`config.mk`:
```
export PLATFORM = ihp-sg13g2
export DESIGN_NAME = al422_frame_writer
export DESIGN_NICKNAME = d
export VERILOG_FILES = /design/src/rtl/al422_frame_writer.sv
export SDC_FILE = /design/constraint.sdc
export NUM_CORES = 1
export LEC_CHECK = 0
export ABC_AREA = 1
export CORE_MARGIN = 20
export CORE_UTILIZATION = 35
export DETAILED_ROUTE_END_ITERATION = 16
export DONT_BUFFER_PORTS = 1
export GPL_TIMING_DRIVEN = 0
export PLACE_DENSITY = 0.63
export SYNTH_ARGS = -nofsm -noshare
export SYNTH_HDL_FRONTEND = slang
export SYNTH_SLANG_ARGS = --single-unit
```
`constraint.sdc`:
```
create_clock -name in_clk -period 1.11 [get_ports in_clk]
set_input_delay 0.1665 -clock in_clk [delete_from_list [all_inputs] [get_ports in_clk]]
set_output_delay 0.1665 -clock in_clk [all_outputs]
set_load 0.02 [all_outputs]
```
`src/rtl/al422_frame_writer.sv`:
```
// Write-side front end for the AL422 frame FIFO: resets the write pointer at each SOF, then writes FRAME_BYTES bytes.
// Optional build macro AL422_FRAME_WRITER_DROP_EN: discard non-SOF bytes in IDLE instead of back-pressuring them.
module al422_frame_writer #(
  parameter int FRAME_BYTES = 6144,
  parameter int WRST_CYCLES = 4
) (
  input  logic       in_clk,
  input  logic       in_rst,
  input  logic [7:0] s_data,
  input  logic       s_sof,
  input  logic       s_valid,
  output logic       s_ready,
  output logic [7:0] al422_data,
  output logic       al422_we_n,
  output logic       al422_wrst_n,
  output logic       frame_done,
  output logic       err
);

  localparam int CW = $clog2(FRAME_BYTES);
  localparam logic [CW-1:0] LAST_COUNT = CW'(FRAME_BYTES - 1);
  localparam logic [3:0]    WRST_LAST  = 4'(WRST_CYCLES - 1);

  typedef enum logic [1:0] {
    IDLE,
    WRST,
    WRITE,
    DONE
  } state_t;

  state_t        state_reg, state_next;
  logic [CW-1:0] count_reg, count_next;
  logic [3:0]    wrst_cnt_reg, wrst_cnt_next;
  logic          ready;
  logic          write_en;
  logic          abort;
  logic          frame_end;

  assign s_ready = ready;

  always_ff @(posedge in_clk) begin
    if (in_rst) begin
      state_reg    <= IDLE;
      count_reg    <= '0;
      wrst_cnt_reg <= '0;
    end else begin
      state_reg    <= state_next;
      count_reg    <= count_next;
      wrst_cnt_reg <= wrst_cnt_next;
    end
  end

  // s_ready depends only on state, count and s_sof, never on s_valid.
  always_comb begin
    state_next    = state_reg;
    count_next    = count_reg;
    wrst_cnt_next = wrst_cnt_reg;
    ready         = 1'b0;
    write_en      = 1'b0;
    abort         = 1'b0;
    frame_end     = 1'b0;
    case (state_reg)
      IDLE: begin
`ifdef AL422_FRAME_WRITER_DROP_EN
        ready = !s_sof;
`else
        ready = 1'b0;
`endif
        // The SOF byte is left with the source and taken as byte 0 after WRST.
        if (s_valid && s_sof) begin
          state_next    = WRST;
          wrst_cnt_next = '0;
          count_next    = '0;
        end
      end
      WRST: begin
        if (wrst_cnt_reg == WRST_LAST) begin
          state_next = WRITE;
          count_next = '0;
        end else begin
          wrst_cnt_next = wrst_cnt_reg + 4'd1;
        end
      end
      WRITE: begin
        ready = !(s_sof && (count_reg != '0));
        if (s_valid && ready) begin
          write_en = 1'b1;
          if (count_reg == LAST_COUNT) begin
            state_next = DONE;
            frame_end  = 1'b1;
            count_next = '0;
          end else begin
            count_next = count_reg + CW'(1);
          end
        end else if (s_valid && s_sof) begin
          // Short frame: restart the write pointer; the held SOF byte becomes byte 0.
          abort         = 1'b1;
          state_next    = WRST;
          wrst_cnt_next = '0;
          count_next    = '0;
        end
      end
      DONE: begin
        state_next = IDLE;
      end
      default: begin
        state_next = IDLE;
      end
    endcase
  end

  // WRST and accepted writes are mutually exclusive by state, so WE_n and WRST_n never overlap.
  always_ff @(posedge in_clk) begin
    if (in_rst) begin
      al422_data   <= '0;
      al422_we_n   <= 1'b1;
      al422_wrst_n <= 1'b1;
      frame_done   <= 1'b0;
      err          <= 1'b0;
    end else begin
      if (write_en) begin
        al422_data <= s_data;
      end
      al422_we_n   <= !write_en;
      al422_wrst_n <= (state_next != WRST);
      frame_done   <= frame_end;
      err          <= abort;
    end
  end

endmodule

```
---- Word-level counts from Yosys, hierarchy flattened ----
Cells that the tools add are included.
word-level totals
  flip-flop bits (word level) ............. 31
  bits in latches ......................... 0
  memory bits (writable) .................. 0
  bits in read-only memories .............. 0
  input port bits ......................... 12
  output and inout port bits .............. 13
  word-level logic and storage cells ...... 52
  memories ................................ 0
operators by class
  add/sub/neg operators ................... 2
  multipliers ............................. 0
  divide/modulo/power cells ............... 0
  $lt $le $gt $ge ......................... 0
  equality and inequality tests ........... 9
  shift-type cells ........................ 0
  multiplexer cells ....................... 19
  bitwise operators ....................... 2
  reductions and logical operators ........ 12
operators by type and width
  cell                                                                    count
  13-bit two-way mux                                                      4
  13-bit one-hot mux with 3 select lines                                  1
  13-bit by 1-bit adder with 13-bit output (second input constant)        1
  13-bit equality test (second input constant)                            1
  13-bit nonzero test                                                     1
  4-bit two-way mux                                                       3
  4-bit one-hot mux with 3 select lines                                   1
  2-bit two-way mux                                                       4
  2-bit one-hot mux with 4 select lines                                   1
  2-bit != test (second input constant)                                   3
  3-bit OR reduction                                                      2
  1-bit two-way mux                                                       5
  4-bit by 1-bit adder with 4-bit output (second input constant)          1
  2-bit equality test (second input constant)                             2
  4-bit by 2-bit equality test with 1-bit output (second input constant)  1
  1-bit logical AND                                                       3
  3-bit AND reduction                                                     1
  3-bit nonzero test                                                      1
  2-bit by 1-bit equality test with 1-bit output (second input constant)  1
  1-bit zero test                                                         2
  2-bit zero test                                                         1
  2-bit by 1-bit != test with 1-bit output (second input constant)        1
  1-bit NOT                                                               2
  2-bit AND reduction                                                     1

---- Longest topological paths before layout ----
Gate-level depths: netlist of the first run.
  word-level depth ........................ 7
  gate-level depth with buffers ........... 12
  gate-level depth less buffers ........... 12

---- Worst setup path after synthesis of the first run ----
Ideal clock, no wire load.
  kind .................................... flip-flop to flip-flop
  from .................................... reg count_reg[0]
  to ...................................... reg count_reg[9]
  setup time .............................. 0.117 ns
  arrival time ............................ 1.011 ns
  data required time ...................... 0.993 ns
  slack ................................... -0.017 ns
  stages on the path, launching flop included .. 13
  buffers on the path ..................... 0
  period minus slack after synthesis ...... 1.127 ns
  path through ............................ dfrbpq_1 nand2_2 nor2_2 nand2_2 nor2_2 nand2_2 nor2_2 nand3_1 nor2b_2 nor2_1 nor2_2 nand2_1 and2_1
on the way
  longest elaborated chain between the ends .. 6
  elaborated cells on any way between the ends .. 9
  classes of those cells .................. 1 x add/sub; 1 x eq/ne; 3 x mux; 4 x reduce/logical
RTL lines
  element                                                                           line  source
  start: declaration                                                                32    logic [CW-1:0] count_reg, count_next;
  start signal: assignment                                                          48    count_reg <= count_next;
  branches (longest 4 deep; another with 13-bit by 1-bit adder with 13-bit output)  -
  13-bit two-way mux (*)                                                            86    if (s_valid && ready) begin
  13-bit one-hot mux with 3 select lines (*)                                        62    case (state_reg)
Every way passes the cells marked *.
A chain may end at the register's enable or synchronous reset.

---- Worst setup path in the final report of the first run ----
  from .................................... reg count_reg[1]
  to ...................................... reg count_reg[9]
The elaborated chain is that of the path after synthesis.

==> flow_results.org, run 1 <==
** Finish
- Of the cells placed in the final design, the portion with a size suffix greater than 1 is 26.5%.
- Area taken by multi-input logic gates :: 0.00137 mm²
- Utilization of the core after routing :: 47.5%
- The net count of the finished layout is 292.
- The finished cells cover 0.00376 mm².
- Post-layout instance count excluding filler cells :: 279
- Diode count :: 0
- Filler Cell Count :: 476
- In the final layout, flip-flops and latches occupy 0.00154 mm².
- From synthesis to final layout, the design area changed by 28.0%.
- The register with the most flip-flops in the layout has 13 of them.

** Clock network
- TritonCTS built the clock tree.
- CTS built an H-tree with a depth of 3.
- The clock passes through at most 2 buffers.
- TritonCTS created 9 clock buffers.
- Counting every sink on the clock net gives 31.
- After clock tree synthesis, the clock-pin slew on the worst setup and hold paths is 0.04 ns.
- The number of hold buffers added after CTS was 0.
- The clock reaches the later pin of the worst-skew pair after 0.22 ns.
- The root buffer cell chosen for the clock tree is sg13g2_buf_4.

** Critical path
- The worst register-to-register path ends at count_reg[9]$_SDFFE_PP0P_.
- CP Cell Sequence :: nand2_2 -> nor2_2 -> nand2_2 -> nor2_2 -> nand2_2 -> nor2_2 -> nand3_1 -> buf_4 -> nor2b_2 -> nor2_1 -> nor2_2 -> nand2_2 -> and2_1
- Largest fanout on the critical path :: 3
- STA classifies the critical path endpoint as a register.
- Sort of element at the start of the critical path :: register
- Max incr delay on CP :: 0.20 ns
- The worst register-to-register path has a depth of 13.
- Critical Path Source :: count_reg[1]$_SDFFE_PP0P_
- Kind of critical path :: register to register
- At the worst endpoint, the required time is 1.22 ns.
- The critical path ends at count_reg[9]$_SDFFE_PP0P_.
- The worst register-to-register path begins at count_reg[1]$_SDFFE_PP0P_.
- Critical Path AT :: 1.32 ns
- For flop-to-flop paths, the worst setup slack is -0.09 ns.
- Worst path slowest cell :: sg13g2_dfrbpq_2

** Floorplanning
- Core outline area :: 0.00793 mm²
- For this floorplan the total number of well-tap instances is 0.
- Starting Density :: 37.1%
- The die is 132 µm tall.
- The die covers 0.0173 mm².
- Number of placement rows :: 23
- Number of top-level design ports :: 25
- Horizontal die dimension :: 132 µm

** Power
- In this run the power density over the cells is 576 mW/mm².
- Summing internal, switching and leakage power gives 2.17 mW.
- Static power due to leakage :: 274 nW
- Across the VDD grid, the largest voltage drop is 6.53 mV.

** Routing
- Violation count after the first detailed-routing iteration :: 57
- WL Metal2 :: 3110 µm
- Metal4 Wirelength :: 97 µm
- Detailed routing inserted a total of 1,482 vias.
- In the routed design, unresolved DRC markers number 0.
- WL/cell :: 19.5 µm
- The final layout contains routed wiring with a total length of 5430 µm.
- Antenna-violating nets left :: 0
- The first TritonRoute pass finished after 4 iterations.
- Detailed-routed wire length on Metal3 :: 2220 µm
- Detailed-route vias per instance :: 5.31

** Global routing
- Entering global routing, the biggest net connects 9 pins.
- Global-route wire length before repair :: 8630 µm
- The via count of the first global-routing pass was 1,476.
- The initial antenna violation count came to 0.
- Global routing used 4.53% of the available tracks across all layers.
- Residual overflow from global routing :: 0

** Timing
- Final min period :: 1.20 ns
- Final hold analysis gives a worst-case slack of 0.0555 ns.
- In the final timing run, aggregate negative setup slack is -0.548 ns.
- Worst slew margin relative to its limit :: 92.3%
- Measured slew at the worst slew-check pin :: 0.192 ns
- Of the available clock period, the critical path in the final layout requires 109%.
- The final hold violation count was 0.
- Maximum operating frequency :: 830 MHz
- Setup repair after global routing could not meet its margin everywhere.
- Post-layout worst setup margin :: -0.0947 ns
- The number of max-fanout violations in the final report is 0.
- Setup violations remaining at the end of the flow were counted as 13.
- The clock arrives with 0.00422 ns of skew.
- Max-slew violations :: 0

** Logic synthesis
- A synthesized cell averages 14.6 µm².
- By area, the combinational part of the netlist is dominated by simple AND/OR/NAND/NOR gates.
- Summed over its instances, the top area cell type makes up 51.7% of the synthesized netlist area.
- Gate Count Post-Synth :: 202
- The synthesized netlist devotes 28.2% of its cell area to simple gates.
- Main synth FF type :: sg13g2_dfrbpq_1
- In this run, distinct cell masters in the synthesized netlist total 23.
- Post-synthesis sequential area ratio :: 51.7%
- Biggest area consumer among synthesized cells :: sg13g2_dfrbpq_1
- After Yosys synthesis, XOR and XNOR cells account for 1.48% of the synthesized area.
- After synthesis the cells add up to 0.00294 mm².
- Flip-flop and latch count after synthesis :: 31
- By area the synthesized netlist is led by sg13g2_dfrbpq_1 52%, sg13g2_nand2_1 9.1%, sg13g2_nor2_1 6.7%.
- Top cells by count, synth :: 37 x sg13g2_nand2_1, 31 x sg13g2_dfrbpq_1, 27 x sg13g2_nor2_1
- Multiplexer share of the synthesized area :: 0%
- By instance count, the leading cell after synthesis is sg13g2_nand2_1.
- For this run, the number of Yosys warnings is 1.
- Summing the areas of all compound-gate instances in the mapped netlist gives 12.9% of the synthesized area.

** Run status
- The final reports fail on setup timing.
- Run status :: finished with violations

** Flow run
- Number of max-capacitance violations reported :: 0

** Worst hold path
- Type of the worst min-delay path :: input port to register

** Place
- The HPWL after detailed placement is 3780 µm.
- Worst setup slack after placement :: -0.307 ns
- Including well taps, the total number of placed cells is 237.
- During placement, the flow inserted port buffers numbering 0.
- RD Place Congestion :: 0.462
- Once placement finished, the instance area stood at 0.00319 mm².
cell type report:
| cell class | instances | area share [%] |
|---|---|---|
| tie cells | 31 | 5.98 |
| flip-flops and latches | 31 | 40.8 |
| clock inverters | 1 | 0.145 |
| plain buffers | 2 | 0.579 |
| repair buffers | 37 | 8.63 |
| clock buffers | 9 | 3.47 |
| multi-input cells | 144 | 36.5 |
| inverters | 24 | 3.86 |
worst min path at each step:
stage	startpoint	end	cells past startpoint
after global placement	s_data[1]	al422_data[1]$_SDFFE_PP0P_	2
after global routing	s_data[1]	al422_data[1]$_SDFFE_PP0P_	2
after detailed placement	s_data[5]	al422_data[5]$_SDFFE_PP0P_	2
after floorplan	s_data[0]	al422_data[0]$_SDFFE_PP0P_	2
after CTS	s_data[1]	al422_data[1]$_SDFFE_PP0P_	2
final	s_data[1]	al422_data[1]$_SDFFE_PP0P_	2
layer usage:
| layer | up-vias | track usage, % | part of all wire, % |
|---|---|---|---|
| Metal3 | 25 | 6.88 | 41 |
| Metal5 | - | 0 | 0 |
| Metal2 | 655 | 11.9 | 57 |
| Metal4 | 0 | 0 | 1.8 |
| Metal1 | 802 | - | - |
worst max-delay path, delay by kind of cell, from the launching register on:
kind,cells,cell delay (ns)
buffers and inverters,1,0.10
DFF,1,0.20
and+or+nand+nor,12,0.77
timing repair:
| action | 4_1_cts | 5_1_grt |
|---|---|---|
| gates resized for setup | 32 | 21 |
| pin swaps | 12 | 18 |
| setup buffers | 27 | 12 |
| setup endpoints to repair | 29 | 30 |
cell usage in the layout (no fill, tap or decap), drive strengths merged:
cell type  count
dfrbpq        31
nor2b          5
buf           48
nor2          31
nor3           7
o21ai         17
tiehi         31
nand3          8
inv           25
and2           2
nand2b         2
a22oi          4
xnor2          3
nand2         42
a21oi         20
nand3b         3
kinds of logic (layout without fill, tap and decap cells):
family,count (synthesis),after routing
other,1,31
buffers and inverters,26,73
XOR/XNOR,3,3
AO/OA/AOI/OAI,41,41
AND/OR/NAND/NOR,100,100
flip-flops,31,31
report_power, final:
group          internal (mW)  total, mW  switching [mW]
logic                 0.0228     0.0835          0.0607
registers               1.51       1.52         0.00571
clock network          0.298      0.565           0.266
(Power assumes the default switching activity.)
==> inputs of run 2 (changes only) <==
==> constraint.sdc (replaced) <==
create_clock -name in_clk -period 1.1 [get_ports in_clk]
set_input_delay 0.22 -clock in_clk [delete_from_list [all_inputs] [get_ports in_clk]]
set_output_delay 0.22 -clock in_clk [all_outputs]
set_load 0.02 [all_outputs]
==> run 2 against run 1 <==
  * The run still ends with setup timing unresolved
  * Critical path depth shrank 2
  * Count of clock-buffer cells in the layout is the same
  * First-iteration DRC count grew 25%
  * Die area is the same
  * Sequential cell count is the same
  * Critical endpoint is now frame_done$_SDFF_PP0_
  * Sequential share of layout area shrank 1.5 points
  * Cell area grew 4.1%
  * Worst hold slack gained 0.055 ns
  * Clock power grew 1%
==> flow_results.org, run 2 (same netlist as run 1, synthesis figures left out) <==
** Run status
- Run status :: finished with violations
- The checks that failed: setup timing.

** Critical path
- Top cell by count, worst path :: sg13g2_buf_1
- CP Cell Sequence :: nand2_2 -> nor2_2 -> nand2_2 -> nor3_2 -> nand3_1 -> buf_1 -> buf_1 -> buf_1 -> buf_1 -> buf_1 -> nor2_1
- Sort of element at the start of the critical path :: register
- Of all nets on the critical path, the largest fanout is 3.
- Together, buffers and inverters on the worst path number 5.
- By startpoint and endpoint, the worst setup path is classified as register to register.
- Among all stages on the critical path, the largest delay is contributed by sg13g2_dfrbpq_2.
- The worst setup path is captured at a register.
- Top delay family on crit path :: simple AND/OR/NAND/NOR gates
- Critical Path AT :: 1.31 ns
- Required time of the critical path :: 1.20 ns
- On the worst path, the slowest cell contributes a delay of 0.20 ns.

** Floorplanning
- Number of top-level design ports :: 25
- Area enclosed by the die boundary :: 0.0173 mm²
- Core outline area :: 0.00793 mm²
- Tapcell Cnt :: 0
- The floorplan step set the die height to 132 µm.
- Starting Density :: 37.1%
- Horizontal die dimension :: 132 µm
- In this run the core area contains 23 standard-cell rows.

** Finish
- With fillers left out, the area of the finished cells amounts to 0.00392 mm².
- 0 antenna diodes ended up in the layout.
- Number of nets in the layout :: 308
- Counting the fill cells in the layout gives 460.
- Of the cells placed in the final design, the portion with a size suffix greater than 1 is 28.8%.
- The register with the most flip-flops in the layout has 13 of them.
- The library cells used most frequently in the layout, excluding fill and tap cells, are 47 x sg13g2_buf_1, 31 x sg13g2_tiehi, 23 x sg13g2_nand2_1.
- The library cell used most frequently in the layout, excluding fill and tap cells, is sg13g2_buf_1.
- Area growth syn-to-layout :: 33.3%

** Clock network
- Clock tree synthesis inserted a total of 9 buffers.
- The clock tree synthesis step divided the H-tree into 3 levels.
- TritonCTS built the clock tree.
- Clock latency on the worst-skew pair :: 0.22 ns
- Clock tree synthesis selected as its root buffer the cell sg13g2_buf_4.
- Counting along the longest clock path gives a buffer depth of 2.
- After clock tree synthesis, the clock-pin slew on the worst setup and hold paths is 0.04 ns.
- Clock sink count :: 31

** Power
- Total power density per cell area :: 560 mW/mm²
- For this design the total switching power over the nets is 340 µW.
- Peak ir drop on the vdd network :: 5.40 mV
- Switching portion of total power :: 15.5%
- Static power due to leakage :: 268 nW
- Clock Power Share :: 26.0%
- Internal power component :: 1.85 mW
- Per report_power, the sequential group accounts for 69.9% of the total.
- Portion of total power attributed to combinational logic :: 4.1%
- Power comes to 2.19 mW.

** Place
- Placed Instance Area :: 0.00319 mm²
- Routability-driven placement finished with a final weighted congestion of 0.462.
- At the placement stage, the worst setup path has a slack of -0.317 ns.
- Detailed-placement wirelength estimate :: 3780 µm
- Port bufs :: 0

** Routing
- In this run the remaining antenna-violating nets after routing total 0.
- Detailed routing placed a total of 2300 µm of wire on Metal3.
- The first TritonRoute pass finished after 4 iterations.
- For this run, design rule violations remaining after detail routing come to 0.
- Summed over all layers, the routed wires come to 5860 µm.
- In the final routing, the length of wire on Metal2 measures 3380 µm.
- After detailed routing, the Metal4 layer carries 176 µm of wire.
- Violation count after the first detailed-routing iteration :: 71
- WL/cell :: 19.9 µm
- Using the TritonRoute via totals, the vias-per-cell ratio works out to 5.39.
- Total number of vias :: 1,589
- In this run the top signal layer used is Metal4.

** Timing
- After layout, the worst setup slack is -0.116 ns.
- RSZ-0062 raised after global routing :: yes
- Setup violation total in the final timing report :: 12
- At the pin with the least slew margin, the transition time is 0.205 ns.
- Setup Total Neg Slack :: -0.814 ns
- Hold Vio Cnt, Final :: 0
- Maximum operating frequency :: 822 MHz
- Tcrit/Tclk final :: 111%
- In this run the tightest slew margin relative to its limit is 91.8%.
- Max-slew violations :: 0
- Final min period :: 1.22 ns
- The number of max-fanout violations in the final report came to 0.
- Setup skew after layout :: 0.00618 ns

** Flow run
- Number of max-capacitance violations reported :: 0

** Global routing
- The initial antenna violation count was 0.
- Global Route Usage Sum :: 4.69%
- Global-route wire length before repair :: 9030 µm
- Maximum number of pins on one net before global-route repair :: 9
- After global routing the overflow that remains totals 0.
- Via count of the first global-routing pass :: 1,547

** Worst hold path
- Type of the worst min-delay path :: input port to register
## run 2: cell type report
class | instances | area, µm² | area share [%]
Clock buffer | 9 | 131 | 3.33
Inverter | 24 | 151 | 3.84
Clock inverter | 1 | 5.44 | 0.139
Buffer | 2 | 21.8 | 0.556
Multi-Input combinational cell | 144 | 1410 | 36.0
Sequential cell | 31 | 1540 | 39.4
Timing Repair Buffer | 53 | 432 | 11.0
Tie cell | 31 | 225 | 5.74
## run 2: through the flow
stage          hold WS [ns]  std cells  utilization (%)
3_5_place_dp          0.300        237             40.3
6_report              0.110        295             49.4
5_1_grt              0.0904        295             49.4
4_1_cts              0.0971        289             47.5
2_1_floorplan         0.283        232                -
3_3_place_gp          0.298        232             39.8
## run 2: what timing repair did
action / 4_1_cts / 5_1_grt
endpoints found under the setup margin: 29 / 29
cloned: 0 / 0
gates resized for setup: 39 / 26
setup buffers: 42 / 10
pin swaps: 16 / 19
hold buffers: 0 / 0
## run 2: worst reg2reg max path, stage delays in order, from the launching register on
cell and delay (ns):
sg13g2_dfrbpq_2 0.20, sg13g2_nand2_2 0.08, sg13g2_nor2_2 0.07, sg13g2_nand2_2 0.07
sg13g2_nor3_2 0.11, sg13g2_nand3_1 0.14, sg13g2_buf_1 0.10, sg13g2_buf_1 0.06
sg13g2_buf_1 0.07, sg13g2_buf_1 0.07, sg13g2_buf_1 0.06, sg13g2_nor2_1 0.05
## run 2: routing by layer
layer / global-route usage (%) / up-vias
Metal5: 0 / -
Metal4: 0.135 / 0
Metal2: 12.3 / 720
Metal3: 7.00 / 36
Metal1: - / 833
## run 2: final timing paths
kind                                                    from                            to  slack (ns)  depth (start not counted)
worst min register to register  wrst_cnt_reg[0]$_SDFFE_PP0P_  wrst_cnt_reg[0]$_SDFFE_PP0P_        0.33                          2
worst min-delay path                               s_data[1]    al422_data[1]$_SDFFE_PP0P_        0.11                          2
worst max-delay path               count_reg[1]$_SDFFE_PP0P_         frame_done$_SDFF_PP0_       -0.12                         11
worst max register to register     count_reg[1]$_SDFFE_PP0P_         frame_done$_SDFF_PP0_       -0.12                         11
## run 2: power groups by stage
stage	logic (mW)	registers (mW)	clock network, mW
global route	0.0988	1.53	0.633
finish	0.0894	1.53	0.571
detailed placement	0.0716	1.55	0
floorplan	0.0534	1.55	0
global placement	0.0694	1.55	0
CTS	0.0794	1.53	0.590
==> inputs of run 3 (changes only) <==
--- a/config.mk
+++ b/config.mk
@@ -6,6 +6,7 @@
 export NUM_CORES = 1
 export LEC_CHECK = 0
 export ABC_AREA = 1
+export CAP_MARGIN = 40
 export CORE_MARGIN = 20
 export CORE_UTILIZATION = 35
 export DETAILED_ROUTE_END_ITERATION = 16
==> constraint.sdc (replaced) <==
create_clock -name in_clk -period 1.1 [get_ports in_clk]
set_input_delay 0.275 -clock in_clk [delete_from_list [all_inputs] [get_ports in_clk]]
set_output_delay 0.275 -clock in_clk [all_outputs]
set_load 0.02 [all_outputs]
==> run 3 against run 2 <==
  * The run still ends with setup timing unresolved
  * Via count decreased by 2.9%
  * Count of clock-buffer cells in the layout unchanged
  * Critical path depth decreased by 2
  * Cell count decreased by 2.4%
  * Clock skew decreased by 0.0022 ns
  * Sequential cell count unchanged
  * Sequential share of layout area increased by 0.70 points
  * Power decreased by 0.22%
  * Utilization decreased by 0.80 points
  * Worst hold slack improved by 0.051 ns
  * Sequential power about the same
  * Clock power decreased by 1%
  * Critical endpoint unchanged
==> flow_results.org, run 3 (same netlist as run 1, synthesis figures left out) <==
** Run status
- Run status :: finished with violations
- Violated checks :: setup timing

** Finish
- Diode count :: 0
- Compared with the post-synthesis result, the final layout area differs by 31.1%.
- The register with the most flip-flops in the layout has 13 of them.
- After routing the design area is 0.00385 mm².
- At the end of the flow, the number of nets in the layout was 301.
- Leading cell type in the layout, fill and taps excluded :: sg13g2_buf_1
- Once layout is complete, the utilization of the core stands at 48.6%.
- Share of layout cells above drive strength 1 :: 29.2%
- The top cell types in the final layout, fill and taps aside, are 42 x sg13g2_buf_1, 31 x sg13g2_tiehi, 26 x sg13g2_nand2_1.
- Filler Cell Count :: 486

** Routing
- Using the TritonRoute via totals, the vias-per-cell ratio works out to 5.36.
- Total number of vias :: 1,543
- First-pass iteration count of the detailed router :: 4
- After detailed routing, the Metal4 layer carries 303 µm of wire.
- WL/cell :: 19.9 µm
- Antenna-violating nets left :: 0
- WL Metal2 :: 3020 µm
- DRC violations left :: 0
- Wires add up to 5720 µm.
- Violation count after the first detailed-routing iteration :: 109
- Wire segments on Metal3 add up to 2360 µm in the final route.

** Critical path
- The most critical setup path has its endpoint at frame_done$_SDFF_PP0_.
- Largest fanout on the critical path :: 4
- For flop-to-flop paths, the worst setup slack is -0.09 ns.
- Measured in cells, the most critical reg-to-reg path has a length of 9.
- FF-to-FF Start :: count_reg[5]$_SDFFE_PP0P_
- Kind of critical path :: register to register
- Required time of the critical path :: 1.19 ns
- STA classifies the critical path startpoint as a register.
- The endpoint identified for the worst register-to-register timing path is frame_done$_SDFF_PP0_.
- The worst setup path is captured at a register.
- Critical Path AT :: 1.28 ns
- Critical Path Source :: count_reg[5]$_SDFFE_PP0P_

** Power
- Portion of total power attributed to sequential cells :: 70.1%
- Net switching is 15.2% of the power.
- For this design the total switching power over the nets is 333 µW.
- Internal power component :: 1.86 mW
- Overall power consumption after layout is estimated at 2.19 mW.
- Per report_power, the clock group accounts for 25.8% of the total.
- Combinational logic is responsible for 4.2% of the overall power.
- Dividing total power by cell area gives a power density of 568 mW/mm².
- Static power due to leakage :: 268 nW
- The worst-case IR drop observed on VDD is 4.28 mV.

** Flow run
- Number of max-capacitance violations reported :: 0

** Place
- Once detailed placement completed, the half-perimeter wirelength came to 3770 µm.
- Summing all placed instances gives a cell area of 0.00319 mm².
- Worst setup slack after placement :: -0.355 ns
- At the end of routability-driven placement, the weighted congestion stood at 0.479.
- The count of buffers added on input and output ports is 0.

** Clock network
- Inserted Clock Buffers :: 9
- The H-tree was split into 3 levels.
- Clock Tree Root :: sg13g2_buf_4
- Clock sink count :: 31
- In this run, post-CTS hold repair placed 0 buffers.
- Clock tree from TritonCTS :: built
- Reg clk slew, reported paths :: 0.04 ns
- Buffers from clock root to sink, at most :: 2
- Clock latency on the worst-skew pair, taken at its later pin, is 0.22 ns.

** Timing
- Maximum operating frequency :: 840 MHz
- Setup violation total in the final timing report :: 9
- Setup Total Neg Slack :: -0.436 ns
- Across the routed clock network, the largest skew measured is 0.00402 ns.
- The number of max-fanout violations in the final report came to 0.
- At the pin with the least slew margin, the transition time is 0.207 ns.
- Tcrit/Tclk final :: 108%
- Worst slew margin relative to its limit :: 91.8%
- Final min period :: 1.19 ns
- RSZ-0062 raised after global routing :: yes
- Max-slew violations :: 0
- Post-layout worst setup margin :: -0.0898 ns
- Hold Vio Cnt, Final :: 0

** Global routing
- The initial antenna violation count came to 0.
- Residual overflow from global routing :: 0
- Maximum number of pins on one net before global-route repair :: 9
- The via count of the first global-routing pass was 1,521.
- Global-route wire length before repair :: 8770 µm
- Global routing used 4.52% of the available tracks.

** Floorplanning
- From left edge to right edge, the die measures 132 µm.
- The floorplan step defined a die boundary enclosing 0.0173 mm².
- 25 I/O pins were placed.
- Measured along the y axis, the die boundary spans 132 µm.
- Number of placement rows :: 23
- Core outline area :: 0.00793 mm²
- During tapcell insertion the tool placed 0 well taps.
- The initial utilization of the core area, before any placement, comes to 37.1%.

** Worst hold path
- Type of the worst min-delay path :: input port to register
run 3: worst min-delay path by stage:
stage	start	end	slack (ns)	depth (start not counted)
after floorplan	count_reg[10]$_SDFFE_PP0P_	count_reg[10]$_SDFFE_PP0P_	0.28	2
after global placement	count_reg[10]$_SDFFE_PP0P_	count_reg[10]$_SDFFE_PP0P_	0.30	2
after detailed placement	count_reg[10]$_SDFFE_PP0P_	count_reg[10]$_SDFFE_PP0P_	0.31	2
after CTS	s_data[0]	al422_data[0]$_SDFFE_PP0P_	0.15	2
after global routing	s_data[0]	al422_data[0]$_SDFFE_PP0P_	0.14	2
final	s_data[0]	al422_data[0]$_SDFFE_PP0P_	0.16	2
run 3: repair_timing:
item,in CTS,in global routing
gates resized for setup,34,30
endpoints found under the hold margin,0,0
setup buffers,34,12
pin swaps,17,21
endpoints found under the setup margin,29,29
run 3: final cells by class:
class                           count  area [µm²]  share of cell area, %
Clock inverter                      1        5.44                  0.141
Buffer                              2        21.8                  0.565
Inverter                           24         151                   3.91
Multi-Input combinational cell    144        1410                   36.7
Sequential cell                    31        1540                   40.1
Timing Repair Buffer               46         363                   9.42
Clock buffer                        9         131                   3.39
Tie cell                           31         225                   5.84
run 3: critical path, stage by stage (launching register included):
cell             delay [ns]
sg13g2_dfrbpq_2        0.21
sg13g2_nand3_1         0.16
sg13g2_nor3_2          0.14
sg13g2_nand3_1         0.13
sg13g2_buf_1           0.09
sg13g2_buf_1           0.06
sg13g2_buf_1           0.07
sg13g2_buf_1           0.07
sg13g2_buf_1           0.07
sg13g2_nor2_1          0.07
run 3: power groups by stage:
stage	combinational (mW)	sequential, mW	clock, mW
after floorplan	0.0534	1.55	0
after global placement	0.0695	1.55	0
after detailed placement	0.0721	1.55	0
after CTS	0.0789	1.53	0.582
after global routing	0.104	1.53	0.621
final	0.0910	1.53	0.564
run 3: routing by layer:
| metal | share of wire [%] | track usage (%) |
|---|---|---|
| Metal5 | 0.58 | 0 |
| Metal4 | 5.3 | 0 |
| Metal3 | 41 | 7.33 |
| Metal2 | 53 | 11.2 |
run 3: stage by stage:
step / instances / hold slack [ns]
2_1_floorplan: 232 / 0.283
3_3_place_gp: 232 / 0.297
3_5_place_dp: 237 / 0.306
4_1_cts: 281 / 0.154
5_1_grt: 288 / 0.142
6_report: 288 / 0.162
